### config.mk
export PLATFORM = ihp-sg13g2
export DESIGN_NAME = fetch_unit
export DESIGN_NICKNAME = d
export VERILOG_FILES = /design/src/rtl/fetch_unit_pkg.sv /design/src/rtl/fetch_unit.sv
export SDC_FILE = /design/constraint.sdc
export NUM_CORES = 1
export LEC_CHECK = 0
export ABC_AREA = 1
export BUFFER_PORTS_ARGS = -buffer_cell sg13g2_buf_2
export CAP_MARGIN = 20
export CORE_ASPECT_RATIO = 2
export CORE_MARGIN = 20
export CORE_UTILIZATION = 30
export CTS_BUF_LIST = sg13g2_buf_8
export CTS_CLUSTER_DIAMETER = 40
export DETAILED_ROUTE_END_ITERATION = 12
export MAX_ROUTING_LAYER = Metal4
export PLACE_DENSITY_LB_ADDON = 0.2
export SYNTH_ARGS = -nofsm -noshare
export SYNTH_HDL_FRONTEND = slang
export SYNTH_SLANG_ARGS = --single-unit
### constraint.sdc
create_clock -name clock -period 2.7 [get_ports clock]
set_input_delay 0.27 -clock clock [delete_from_list [all_inputs] [get_ports clock]]
set_output_delay 0.27 -clock clock [all_outputs]
set_load 0.02 [all_outputs]
### src/rtl/fetch_unit_pkg.sv
// Shared CPU definitions: ISA opcodes and the fetch FSM state encoding.
package fetch_unit_pkg;

    localparam int unsigned OPC_W = 5;

    typedef enum logic [OPC_W-1:0] {
        OP_NOP   = 5'b00000,
        OP_HALT  = 5'b00001,
        OP_LOAD  = 5'b00010,
        OP_STORE = 5'b00011,
        OP_ADD   = 5'b00100,
        OP_SUB   = 5'b00101,
        OP_AND   = 5'b00110,
        OP_OR    = 5'b00111,
        OP_XOR   = 5'b01000,
        OP_JMP   = 5'b01001,
        OP_BEQ   = 5'b01010,
        OP_BNE   = 5'b01011
    } opcode_e;

    typedef enum logic [1:0] {
        ST_IDLE   = 2'b00,
        ST_RUN    = 2'b01,
        ST_HALTED = 2'b10
    } fetch_state_e;

endpackage

### src/rtl/fetch_unit.sv
// Instruction fetch stage: pc sequencing with stall/redirect/halt handling and
// a single registered instruction slot presented to decode.
module fetch_unit
    import fetch_unit_pkg::*;
#(
    parameter int ADDR_W  = 8,
    parameter int INSTR_W = 16
) (
    input  logic               clock,
    input  logic               reset,
    input  logic               enable,
    input  logic               start,
    input  logic [INSTR_W-1:0] i_datain,
    output logic [ADDR_W-1:0]  i_addr,
    input  logic               stall,
    input  logic               redirect,
    input  logic [ADDR_W-1:0]  redirect_pc,
    output logic [INSTR_W-1:0] id_ir,
    output logic               running,
    output logic [15:0]        fetch_count
);

    fetch_state_e       r_state, w_state;
    logic [ADDR_W-1:0]  r_pc, w_pc;
    logic [INSTR_W-1:0] r_ir, w_ir;
    logic [15:0]        r_count, w_count;
    logic               w_is_halt;

    assign w_is_halt = (i_datain[INSTR_W-1 -: OPC_W] == OP_HALT);

    always_ff @(posedge clock or posedge reset) begin
        if (reset) begin
            r_state <= ST_IDLE;
            r_pc    <= '0;
            r_ir    <= '0;
            r_count <= '0;
        end else begin
            r_state <= w_state;
            r_pc    <= w_pc;
            r_ir    <= w_ir;
            r_count <= w_count;
        end
    end

    always_comb begin
        w_state = r_state;
        w_pc    = r_pc;
        w_ir    = r_ir;
        w_count = r_count;
        if (enable) begin
            case (r_state)
                ST_IDLE, ST_HALTED: begin
                    w_ir = '0;
                    if (start) begin
                        w_state = ST_RUN;
                        w_pc    = '0;
                        w_count = '0;
                    end
                end
                ST_RUN: begin
                    // Redirect wins over stall; a HALT word is latched but pc stays on it.
                    if (redirect) begin
                        w_pc = redirect_pc;
                        w_ir = '0;
                    end else if (!stall) begin
                        w_ir    = i_datain;
                        w_count = (r_count == 16'hFFFF) ? r_count : r_count + 16'd1;
                        if (w_is_halt) begin
                            w_state = ST_HALTED;
                        end else begin
                            w_pc = r_pc + ADDR_W'(1);
                        end
                    end
                end
                default: begin
                    w_state = ST_IDLE;
                    w_ir    = '0;
                end
            endcase
        end
    end

    assign i_addr      = r_pc;
    assign id_ir       = r_ir;
    assign running     = (r_state == ST_RUN);
    assign fetch_count = r_count;

endmodule

==> metrics.md, run 1 <==
| Metric | Value |
|---|---|
| Max-fanout violation count | `0` |
| Hold crit path type | `primary input to flop` |
| R2R Path End | `fetch_count[6]` |
| Clock power share | `between 20% and 30%` |
| Area Growth Syn to Fin | `24.0%` |
| Synth Cell Area | `between 0.003 and 0.004 mm2` |
| Post-CTS Resized | `0` |
| Number of port buffers | `70` |
| Int Pwr | `1430 uW` |
| Most frequent cells in the layout | `70 x buf_2, 56 x inv_1, 53 x nand2_1` |
| PD cells | `403 mW/mm2` |
| Synth warn | `1` |
| Nets@finish | `410` |
| Clock slew at reported path FFs | `approximately 0.030 ns` |
| Yosys cell types | `18` |
| Overflow after GRT | `0` |
| Post-cts hold buffer count | `0` |
| Max-Cap Viols | `0` |
| Sw power | `between 500 and 600 uW` |
| Post-CTS Setup Bufs | `0` |
| Critical path data required time | `around 2.8 ns` |
| Tmin final | `2.00 ns` |
| Simple-gate share of the synthesized area | `between 20% and 30%` |
| Die ar. | `0.0247 mm2` |
| R2r worst-path depth | `12` |
| Syn Area/Cell | `approximately 14 um2` |
| Worst-margin pin slew | `around 0.31 ns` |
| Sequential share of the synthesized area | `51.6%` |
| Row cnt | `42` |
| Max Freq | `501 MHz` |
| Initial DRC count | `93` |
| CTS H-tree lvls | `3` |
| Pre-antenna DRT Iters | `4` |
| Sw frac | `28.3%` |
| First-pass GRT wire length | `14.2 mm` |
| Launching element type of the critical path | `flop` |
| Worst Hold Path Cells | `3` |
| Slew margin rel. | `87.8%` |
| Number of diodes | `0` |
| Hold Startpoint | `i_datain[0]` |
| RSZ-0062 raised after global routing | `no` |
| Top layer in use | `Metal4` |
| Detailed Place HPWL | `approximately 7.4 mm` |
| Combinational share of power | `between 20% and 30%` |
| TritonCTS Buffers | `9` |
| Synth Net Count | `about 320` |
| Lkg Pwr | `just over 0.5 uW` |
| Hold Path Sink | `id_ir[0]` |
| Reg2reg start | `fetch_count[0]` |
| Hold Vio Cnt, Final | `0` |
| Drt total wl | `9.20 mm` |
| Crit path DAT | `a little over 2 ns` |
| Synthesized flop and latch total | `42` |
| WL Metal4 | `between 100 and 150 um` |
| Core ar. | `approximately 0.013 mm2` |
| Mean routed wirelength per cell | `about 24 um` |
| Wl on Metal2 | `~5.4 mm` |
| Power share of the sequential group | `a little over half` |
| Die H | `between 200 and 250 um` |
| Total track usage | `~7.4%` |
| Vias in the first global route | `about 2100` |
| Cells after synthesis | `around 290` |
| Vias | `2055` |
| Layout cell share with drive strength beyond 1 | `about 22%` |
| Die width | `between 100 and 150 um` |
| XOR/XNOR share of the synthesized area | `0%` |
| Final setup violation count | `0` |
| Mux share of post-synthesis cell area | `0%` |
| Largest net degree at the start of global routing | `9` |
| Period utilisation layout | `between 70% and 80%` |
| Worst reg2reg setup slack | `roughly 0.7 ns` |
| Crit path max fanout | `8` |
| Peak ir drop on the vdd network | `between 0.002 and 0.003 V` |
| IO Pins | `71` |
| TNS Setup | `0 ns` |
| CTS tree | `built` |
| Status | `completed` |
| Final ANT Viol Nets | `0` |
| CTS root buf | `buf_8` |
| Deepest clock path buffer count | `2` |
| Initial Util | `30.9%` |
| Tap cell count | `0` |
| Final Slew Violations | `0` |
| Initial antenna violation count | `0` |
| Main combinational cell family by area after synthesis | `simple AND/OR/NAND/NOR gates` |
| CTS Sinks | `42` |
| Final RePlAce weighted congestion | `0.660` |
| Post-synthesis compound-gate area fraction | `between 9 and 10%` |
| Commonest non-fill, non-tap cell in the layout | `buf_2` |
| Fill cells | `just under 900` |
| Critical Setup Path Class | `flop to flop` |
| Routed length on Metal3 | `approximately 3.6 mm` |
| Skew-Pair Late Insertion Delay | `about 0.17 ns` |
| DRC viols | `0` |
| Vias/cell | `around 5.4` |
| Post-Route Skew | `0.00197 ns` |
| CP endpoint kind | `flop` |
| Hold slack | `approximately 0.27 ns` |
[per-layer routing]
metal,global-route usage (%),vias up
Metal1,-,1152
Metal2,14.6,877
Metal3,7.46,26
Metal4,0,0
Metal5,-,-
[worst max-delay path by stage]
stage                   start              to  slack, ns
2_1_floorplan  fetch_count[0]  fetch_count[0]       1.05
3_3_place_gp   fetch_count[0]  fetch_count[7]       0.83
3_5_place_dp   fetch_count[0]  fetch_count[6]       0.72
4_1_cts        fetch_count[0]  fetch_count[6]       0.70
5_1_grt        fetch_count[2]  fetch_count[6]       0.45
6_report       fetch_count[0]  fetch_count[6]       0.70
[logic make-up (layout without fill, tap and decap cells)]
group           Yosys count  count (layout)
compound gates           41              41
buf+inv                  60             157
flops                    42              42
simple gates            144             144
[power groups by stage]
stage          combinational, uW  sequential [uW]  clock, uW
4_1_cts                      519             1070        431
3_5_place_dp                 517             1070          0
3_3_place_gp                 511             1070          0
5_1_grt                      572             1080        454
6_report                     511             1070        418
2_1_floorplan                261             1120          0
[state kept, by name (all words and copies together) (netlist names)]
signal	flops
fetch_count	16
i_addr	8
id_ir	16
r_state	2
[worst max-delay path, stage by stage, from the launching register on]
cell and delay [ns]:
dfrbpq_1 0.23, nand2_2 0.09, nor3_2 0.13, nand4_1 0.20, nor3_2 0.15, nand4_1 0.21
nor3_2 0.16, nand3_1 0.12, nand2_2 0.10, buf_1 0.13, buf_1 0.19, nand3_1 0.11
nand2_1 0.05
[cells in the mapped netlist]
library cell   n  area [um2]
nor2_1        33         240
buf_2          1        9.07
nor2b_1        1        9.07
a21o_1         1        12.7
a22oi_1        8        86.8
dfrbpq_1      42        2060
buf_1          7        50.8
buf_4          1        14.5
nor3_2         3        49.0
o21ai_1       25         227
nand3_1       34         308
nor3_1        14         127
nand2_2        3        32.7
inv_1         50         272
nand2_1       53         385
nand4_1        3        32.7
a21oi_1        7        63.5
inv_2          1        7.26
[final cells by class]
type / instances / area, um2 / area share [%]
Clock buffer: 9 / 212 / 4.30
Clock inverter: 6 / 32.7 / 0.661
Inverter: 51 / 279 / 5.65
Multi-Input combinational cell: 185 / 1570 / 31.8
Sequential cell: 42 / 2060 / 41.6
Timing Repair Buffer: 91 / 787 / 15.9
[stage by stage]
| stage | instance area [um2] | total power (uW) | setup slack, ns | std cells | utilization [%] |
|---|---|---|---|---|---|
| after global routing | 4940 | 2100 | 0.447 | 384 | 38.4 |
| after global placement | 4700 | 1580 | 0.826 | 369 | 36.5 |
| final | 4940 | 1990 | 0.703 | 384 | 38.4 |
| after floorplan | 3980 | 1380 | 1.05 | 287 | - |
| after detailed placement | 4700 | 1590 | 0.716 | 369 | 36.5 |
| after CTS | 4940 | 2020 | 0.700 | 384 | 38.4 |
No activity file was read; power rests on OpenSTA's default activity.
==> run 2: changes to the inputs <==
==> constraint.sdc (replaced) <==
create_clock -name clock -period 2 [get_ports clock]
set_input_delay 0.2 -clock clock [delete_from_list [all_inputs] [get_ports clock]]
set_output_delay 0.2 -clock clock [all_outputs]
set_load 0.02 [all_outputs]
==> metrics.md, run 2 (synthesis results as in run 1) <==
| Metric | Value |
|---|---|
| Critical Setup Path Class | `flop to flop` |
| Fill cells | `roughly 880` |
| Initial DRC count | `~80` |
| Detailed Place HPWL | `approximately 7.5 mm` |
| RSZ-0062 raised after global routing | `yes` |
| Worst-margin pin slew | `0.277 ns` |
| CTS root buf | `buf_8` |
| Hold slack | `between 0.15 and 0.2 ns` |
| CTS Sinks | `42` |
| CTS tree | `built` |
| Final RePlAce weighted congestion | `0.660` |
| Largest net degree at the start of global routing | `9` |
| Number of diodes | `0` |
| Die H | `about 200 um` |
| Most frequent cells in the layout | `73 x buf_2, 56 x inv_1, 53 x nand2_1` |
| Crit-path cells | `nand2_2 > nor3_2 > nand4_1 > buf_2 > nor3_2 > nand4_1 > nor3_2 > nand3_1 > nand2_2 > nand2_2 > buf_1 > nand2_1 > nand2_1` |
| Die ar. | `between 0.02 and 0.025 mm2` |
| Max Freq | `approximately 540 MHz` |
| IO Pins | `71` |
| Vias | `2091` |
| Initial Util | `30.9%` |
| TritonCTS Buffers | `9` |
| Deepest clock path buffer count | `2` |
| CTS H-tree lvls | `3` |
| CP endpoint kind | `flop` |
| Tmin final | `1.84 ns` |
| Hold crit path type | `primary input to flop` |
| CP delay by family, top | `simple AND/OR/NAND/NOR gates` |
| Hold Vio Cnt, Final | `0` |
| CP max-delay cell | `dfrbpq_1` |
| Max-fanout violation count | `0` |
| Launching element type of the critical path | `flop` |
| Commonest non-fill, non-tap cell in the layout | `buf_2` |
| Vias/cell | `roughly 5.4` |
| Vias in the first global route | `2066` |
| Mean routed wirelength per cell | `24.0 um` |
| PD cells | `approximately 540 mW/mm2` |
| CP bufs+invs | `2` |
| Post-Route Skew | `about 0.0032 ns` |
| Crit path DAT | `~1.9 ns` |
| DRC viols | `0` |
| Die width | `roughly 120 um` |
| Skew-Pair Late Insertion Delay | `approximately 0.17 ns` |
| Final ANT Viol Nets | `0` |
| Status | `completed` |
| Period utilisation layout | `92.2%` |
| Layout cell share with drive strength beyond 1 | `22.9%` |
| Max-Cap Viols | `0` |
| Critical path data required time | `approximately 2.1 ns` |
| Dpl cells | `between 300 and 400` |
| Nets@finish | `between 400 and 500` |
| Number of port buffers | `70` |
| Final setup violation count | `0` |
| Peak ir drop on the vdd network | `roughly 0.0047 V` |
| Initial antenna violation count | `0` |
| Row cnt | `42` |
| Total track usage | `roughly 7.5%` |
| Pre-antenna DRT Iters | `4` |
| Slowest cell delay on critical path | `between 0.2 and 0.25 ns` |
| Crit path max fanout | `7` |
| Slew margin rel. | `between 80% and 90%` |
| Worst reg2reg setup slack | `~0.16 ns` |
| Final Slew Violations | `0` |
| Core ar. | `around 0.013 mm2` |
| First-pass GRT wire length | `approximately 14 mm` |
| Lkg Pwr | `approximately 0.50 uW` |
| Area Growth Syn to Fin | `25.1%` |
| Tap cell count | `0` |
| Drt total wl | `roughly 9.3 mm` |
| Clock slew at reported path FFs | `about 0.03 ns` |
| Overflow after GRT | `0` |
| Non-Filler Instances | `a little under 400` |
run 2: changes by cell type in the layout (fill, tap and decap cells not counted), sizes merged:
cell / delta
buf: +5
run 2: where the power goes:
part	switching, uW	internal, uW	total, uW
sequential	69.6	1370	1440
combinational	462	228	691
clock	226	339	566
total	758	1930	2690
run 2: area by class of cell:
cell class / instances / area [um2] / share of cell area (%)
Clock buffer: 9 / 212 / 4.26
Clock inverter: 6 / 32.7 / 0.655
Inverter: 51 / 279 / 5.61
Multi-Input combinational cell: 185 / 1570 / 31.6
Sequential cell: 42 / 2060 / 41.3
Timing Repair Buffer: 96 / 829 / 16.6
run 2: worst min-delay path: stages:
cell and delay (ns):
buf_2 0.06, nand3_1 0.04, o21ai_1 0.04
run 2: repair_timing:
item / in CTS / in global routing
setup buffers: 0 / 4
hold buffers: 0 / 0
endpoints found under the setup margin: 0 / 15
gates resized for setup: 0 / 1
run 2: path summary, 6_finish.rpt:
check | cells past startpoint | start | to
setup / recovery | 13 | fetch_count[0] | fetch_count[4]
max in group asynchronous | 4 | reset | fetch_count[5]
hold reg to reg | 2 | id_ir[4] | id_ir[4]
hold / removal | 3 | i_datain[0] | id_ir[0]
setup reg to reg | 13 | fetch_count[0] | fetch_count[4]
min in group asynchronous | 2 | reset | id_ir[11]
run 2: per-layer routing:
layer	up-vias	routed length (um)	GRT usage, %
Metal2	907	5490	14.9
Metal3	22	3740	7.48
Metal5	-	0	-
Metal1	1162	-	-
Metal4	0	87	0
run 2: through the flow:
step	instance area [um2]	utilization [%]	worst slack (ns)	total power, uW	TNS (ns)
floorplan	3980	-	0.351	1870	0
global placement	4710	36.5	0.258	2140	0
detailed placement	4710	36.5	0.169	2160	0
CTS	4950	38.4	0.150	2730	0
global route	4980	38.7	-0.00713	2850	-0.0126
finish	4980	38.7	0.156	2690	0
==> run 3: changes to the inputs <==
--- a/config.mk
+++ b/config.mk
@@ -8,11 +8,12 @@
 export ABC_AREA = 1
 export BUFFER_PORTS_ARGS = -buffer_cell sg13g2_buf_2
 export CAP_MARGIN = 20
-export CORE_ASPECT_RATIO = 2
+export CORE_ASPECT_RATIO = 0.8
 export CORE_MARGIN = 20
 export CORE_UTILIZATION = 30
 export CTS_BUF_LIST = sg13g2_buf_8
 export CTS_CLUSTER_DIAMETER = 40
+export CTS_CLUSTER_SIZE = 6
 export DETAILED_ROUTE_END_ITERATION = 12
 export MAX_ROUTING_LAYER = Metal4
 export PLACE_DENSITY_LB_ADDON = 0.2
==> metrics.md, run 3 (synthesis results as in run 1) <==
| Metric | Value |
|---|---|
| Drt total wl | `between 9 and 10 mm` |
| Hold crit path type | `primary input to flop` |
| Layout cell share with drive strength beyond 1 | `about 23%` |
| Hold Vio Cnt, Final | `0` |
| CP endpoint kind | `flop` |
| Initial DRC count | `106` |
| CTS Sinks | `42` |
| Slew margin rel. | `between 80 and 90%` |
| CTS H-tree lvls | `3` |
| Detailed Place HPWL | `7.10 mm` |
| Period utilisation layout | `89.2%` |
| Pre-antenna DRT Iters | `4` |
| Fill cells | `844` |
| TNS Setup | `0 ns` |
| Final Worst Setup Slack | `0.215 ns` |
| Post-cts hold buffer count | `0` |
| Final setup violation count | `0` |
| Mean routed wirelength per cell | `roughly 23 um` |
| Routed length on Metal3 | `approximately 4.4 mm` |
| Area Growth Syn to Fin | `25.3%` |
| Crit path max fanout | `7` |
| PD cells | `around 540 mW/mm2` |
| Core ar. | `between 0.01 and 0.015 mm2` |
| Final RePlAce weighted congestion | `~0.65` |
| CP max-delay cell | `dfrbpq_1` |
| Total Power | `between 2000 and 3000 uW` |
| Final Slew Violations | `0` |
| Vias in the first global route | `around 2200` |
| Deepest clock path buffer count | `2` |
| Total track usage | `7.25%` |
| Crit-path cells | `nand2_2 > nor3_2 > nand4_1 > buf_2 > nor3_2 > nand4_1 > nor3_2 > nand3_1 > nand2_2 > nand2_2 > buf_2 > nand2_1 > nand2_1` |
| Initial antenna violation count | `0` |
| Critical path data required time | `around 2.1 ns` |
| Peak ir drop on the vdd network | `0.00545 V` |
| Worst reg2reg setup slack | `around 0.22 ns` |
| Commonest non-fill, non-tap cell in the layout | `buf_2` |
| Tmin final | `about 1.8 ns` |
| Overflow after GRT | `0` |
| CTS tree | `built` |
| Most frequent cells in the layout | `73 x buf_2, 56 x inv_1, 53 x nand2_1` |
| Sw frac | `roughly 28%` |
| Die ar. | `about 0.024 mm2` |
| Worst-margin pin slew | `between 0.3 and 0.4 ns` |
| Number of diodes | `0` |
| Skew-Pair Late Insertion Delay | `around 0.17 ns` |
| Hold Path Sink | `id_ir[7]` |
| DP Worst Slack | `0.110 ns` |
| Worst Hold Path Cells | `3` |
| Max-Cap Viols | `0` |
| Top Usage Layer GRT | `Metal2` |
| Metal3 Resource Use GR | `9.10%` |
| Hold Startpoint | `i_datain[7]` |
| WL Metal4 | `roughly 60 um` |
| Number of port buffers | `70` |
| Die width | `169 um` |
| Tap cell count | `0` |
| Post-Route Skew | `~0.0021 ns` |
| IO Pins | `slightly above 70` |
| Clock power share | `roughly a fifth` |
| Power share of the sequential group | `a little over half` |
| Vias | `approximately 2100` |
| First-pass GRT wire length | `roughly 14 mm` |
| Status | `completed` |
| DRC viols | `0` |
| Int Pwr | `a little under 2000 uW` |
| Wl on Metal2 | `about 4.6 mm` |
| Largest net degree at the start of global routing | `9` |
| Crit path DAT | `about 1.8 ns` |
| Nets@finish | `~420` |
| Final ANT Viol Nets | `0` |
| Initial Util | `about a third` |
| CTS root buf | `buf_8` |
| Placed cell area | `~0.0047 mm2` |
| TritonCTS Buffers | `9` |
| RSZ-0062 raised after global routing | `no` |
| Reg2reg start | `fetch_count[0]` |
| Critical Setup Path Class | `flop to flop` |
| Global Route Metal2 Usage | `a little under an eighth` |
| Lkg Pwr | `0.494 uW` |
| R2R Path End | `fetch_count[10]` |
| Max-fanout violation count | `0` |
| R2r worst-path depth | `13` |
| Row cnt | `26` |
| Clock slew at reported path FFs | `roughly 0.030 ns` |
| Max Freq | `around 560 MHz` |
| GRT Metal4 Usage | `0%` |
| Vias/cell | `roughly 5.4` |
| Combinational share of power | `approximately a quarter` |
| Die H | `143 um` |
| Sw power | `~770 uW` |
| Launching element type of the critical path | `flop` |
| Slowest cell delay on critical path | `around 0.23 ns` |
| Final instance area | `0.00499 mm2` |
==> run 3: changes by cell type in the layout (fill, tap and decap cells not counted) <==
cell   previous run  this run
buf_1            23        24
==> run 3: worst max-delay path: cells and delay by family (launching register included) <==
| family | cells | cell delay [ns] |
|---|---|---|
| and+or+nand+nor | 11 | 1.19 |
| DFF | 1 | 0.23 |
| buffers and inverters | 2 | 0.24 |
==> run 3: what timing repair did <==
item	CTS	global route
gates resized for setup	0	1
setup endpoints to repair	0	12
endpoints found under the hold margin	0	0
setup buffers	0	4
==> run 3: routing by layer <==
metal	part of all wire, %	vias up
Metal1	-	1159
Metal2	51	940
Metal3	49	21
Metal4	0.66	0
Metal5	0	-
==> run 3: worst max-delay path by stage <==
stage	to	depth (start not counted)	slack [ns]	start
2_1_floorplan	fetch_count[0]	12	0.35	fetch_count[0]
3_3_place_gp	fetch_count[11]	11	0.21	fetch_count[0]
3_5_place_dp	fetch_count[10]	11	0.11	fetch_count[0]
4_1_cts	fetch_count[10]	11	0.1	fetch_count[0]
5_1_grt	fetch_count[4]	13	0.009	fetch_count[0]
6_report	fetch_count[10]	13	0.22	fetch_count[0]
==> run 3: through the flow <==
| step | hold WS (ns) | cells | utilization [%] |
|---|---|---|---|
| finish | 0.194 | 390 | 39.5 |
| CTS | 0.186 | 386 | 39.2 |
| floorplan | 0.269 | 287 | - |
| detailed placement | 0.288 | 371 | 37.3 |
| global placement | 0.286 | 371 | 37.3 |
| global route | 0.186 | 390 | 39.5 |
==> run 3: power groups by stage <==
stage	clock, uW	combinational, uW	sequential, uW
final	571	698	1440
after floorplan	0	352	1510
after global routing	624	779	1450
after CTS	588	709	1440
after global placement	0	707	1440
after detailed placement	0	709	1450
==> run 3: layout make-up <==
type | count | area [um2] | area share (%)
Inverter | 51 | 279 | 5.60
Multi-Input combinational cell | 185 | 1570 | 31.5
Clock inverter | 6 | 32.7 | 0.654
Timing Repair Buffer | 97 | 836 | 16.8
Sequential cell | 42 | 2060 | 41.2
Clock buffer | 9 | 212 | 4.25
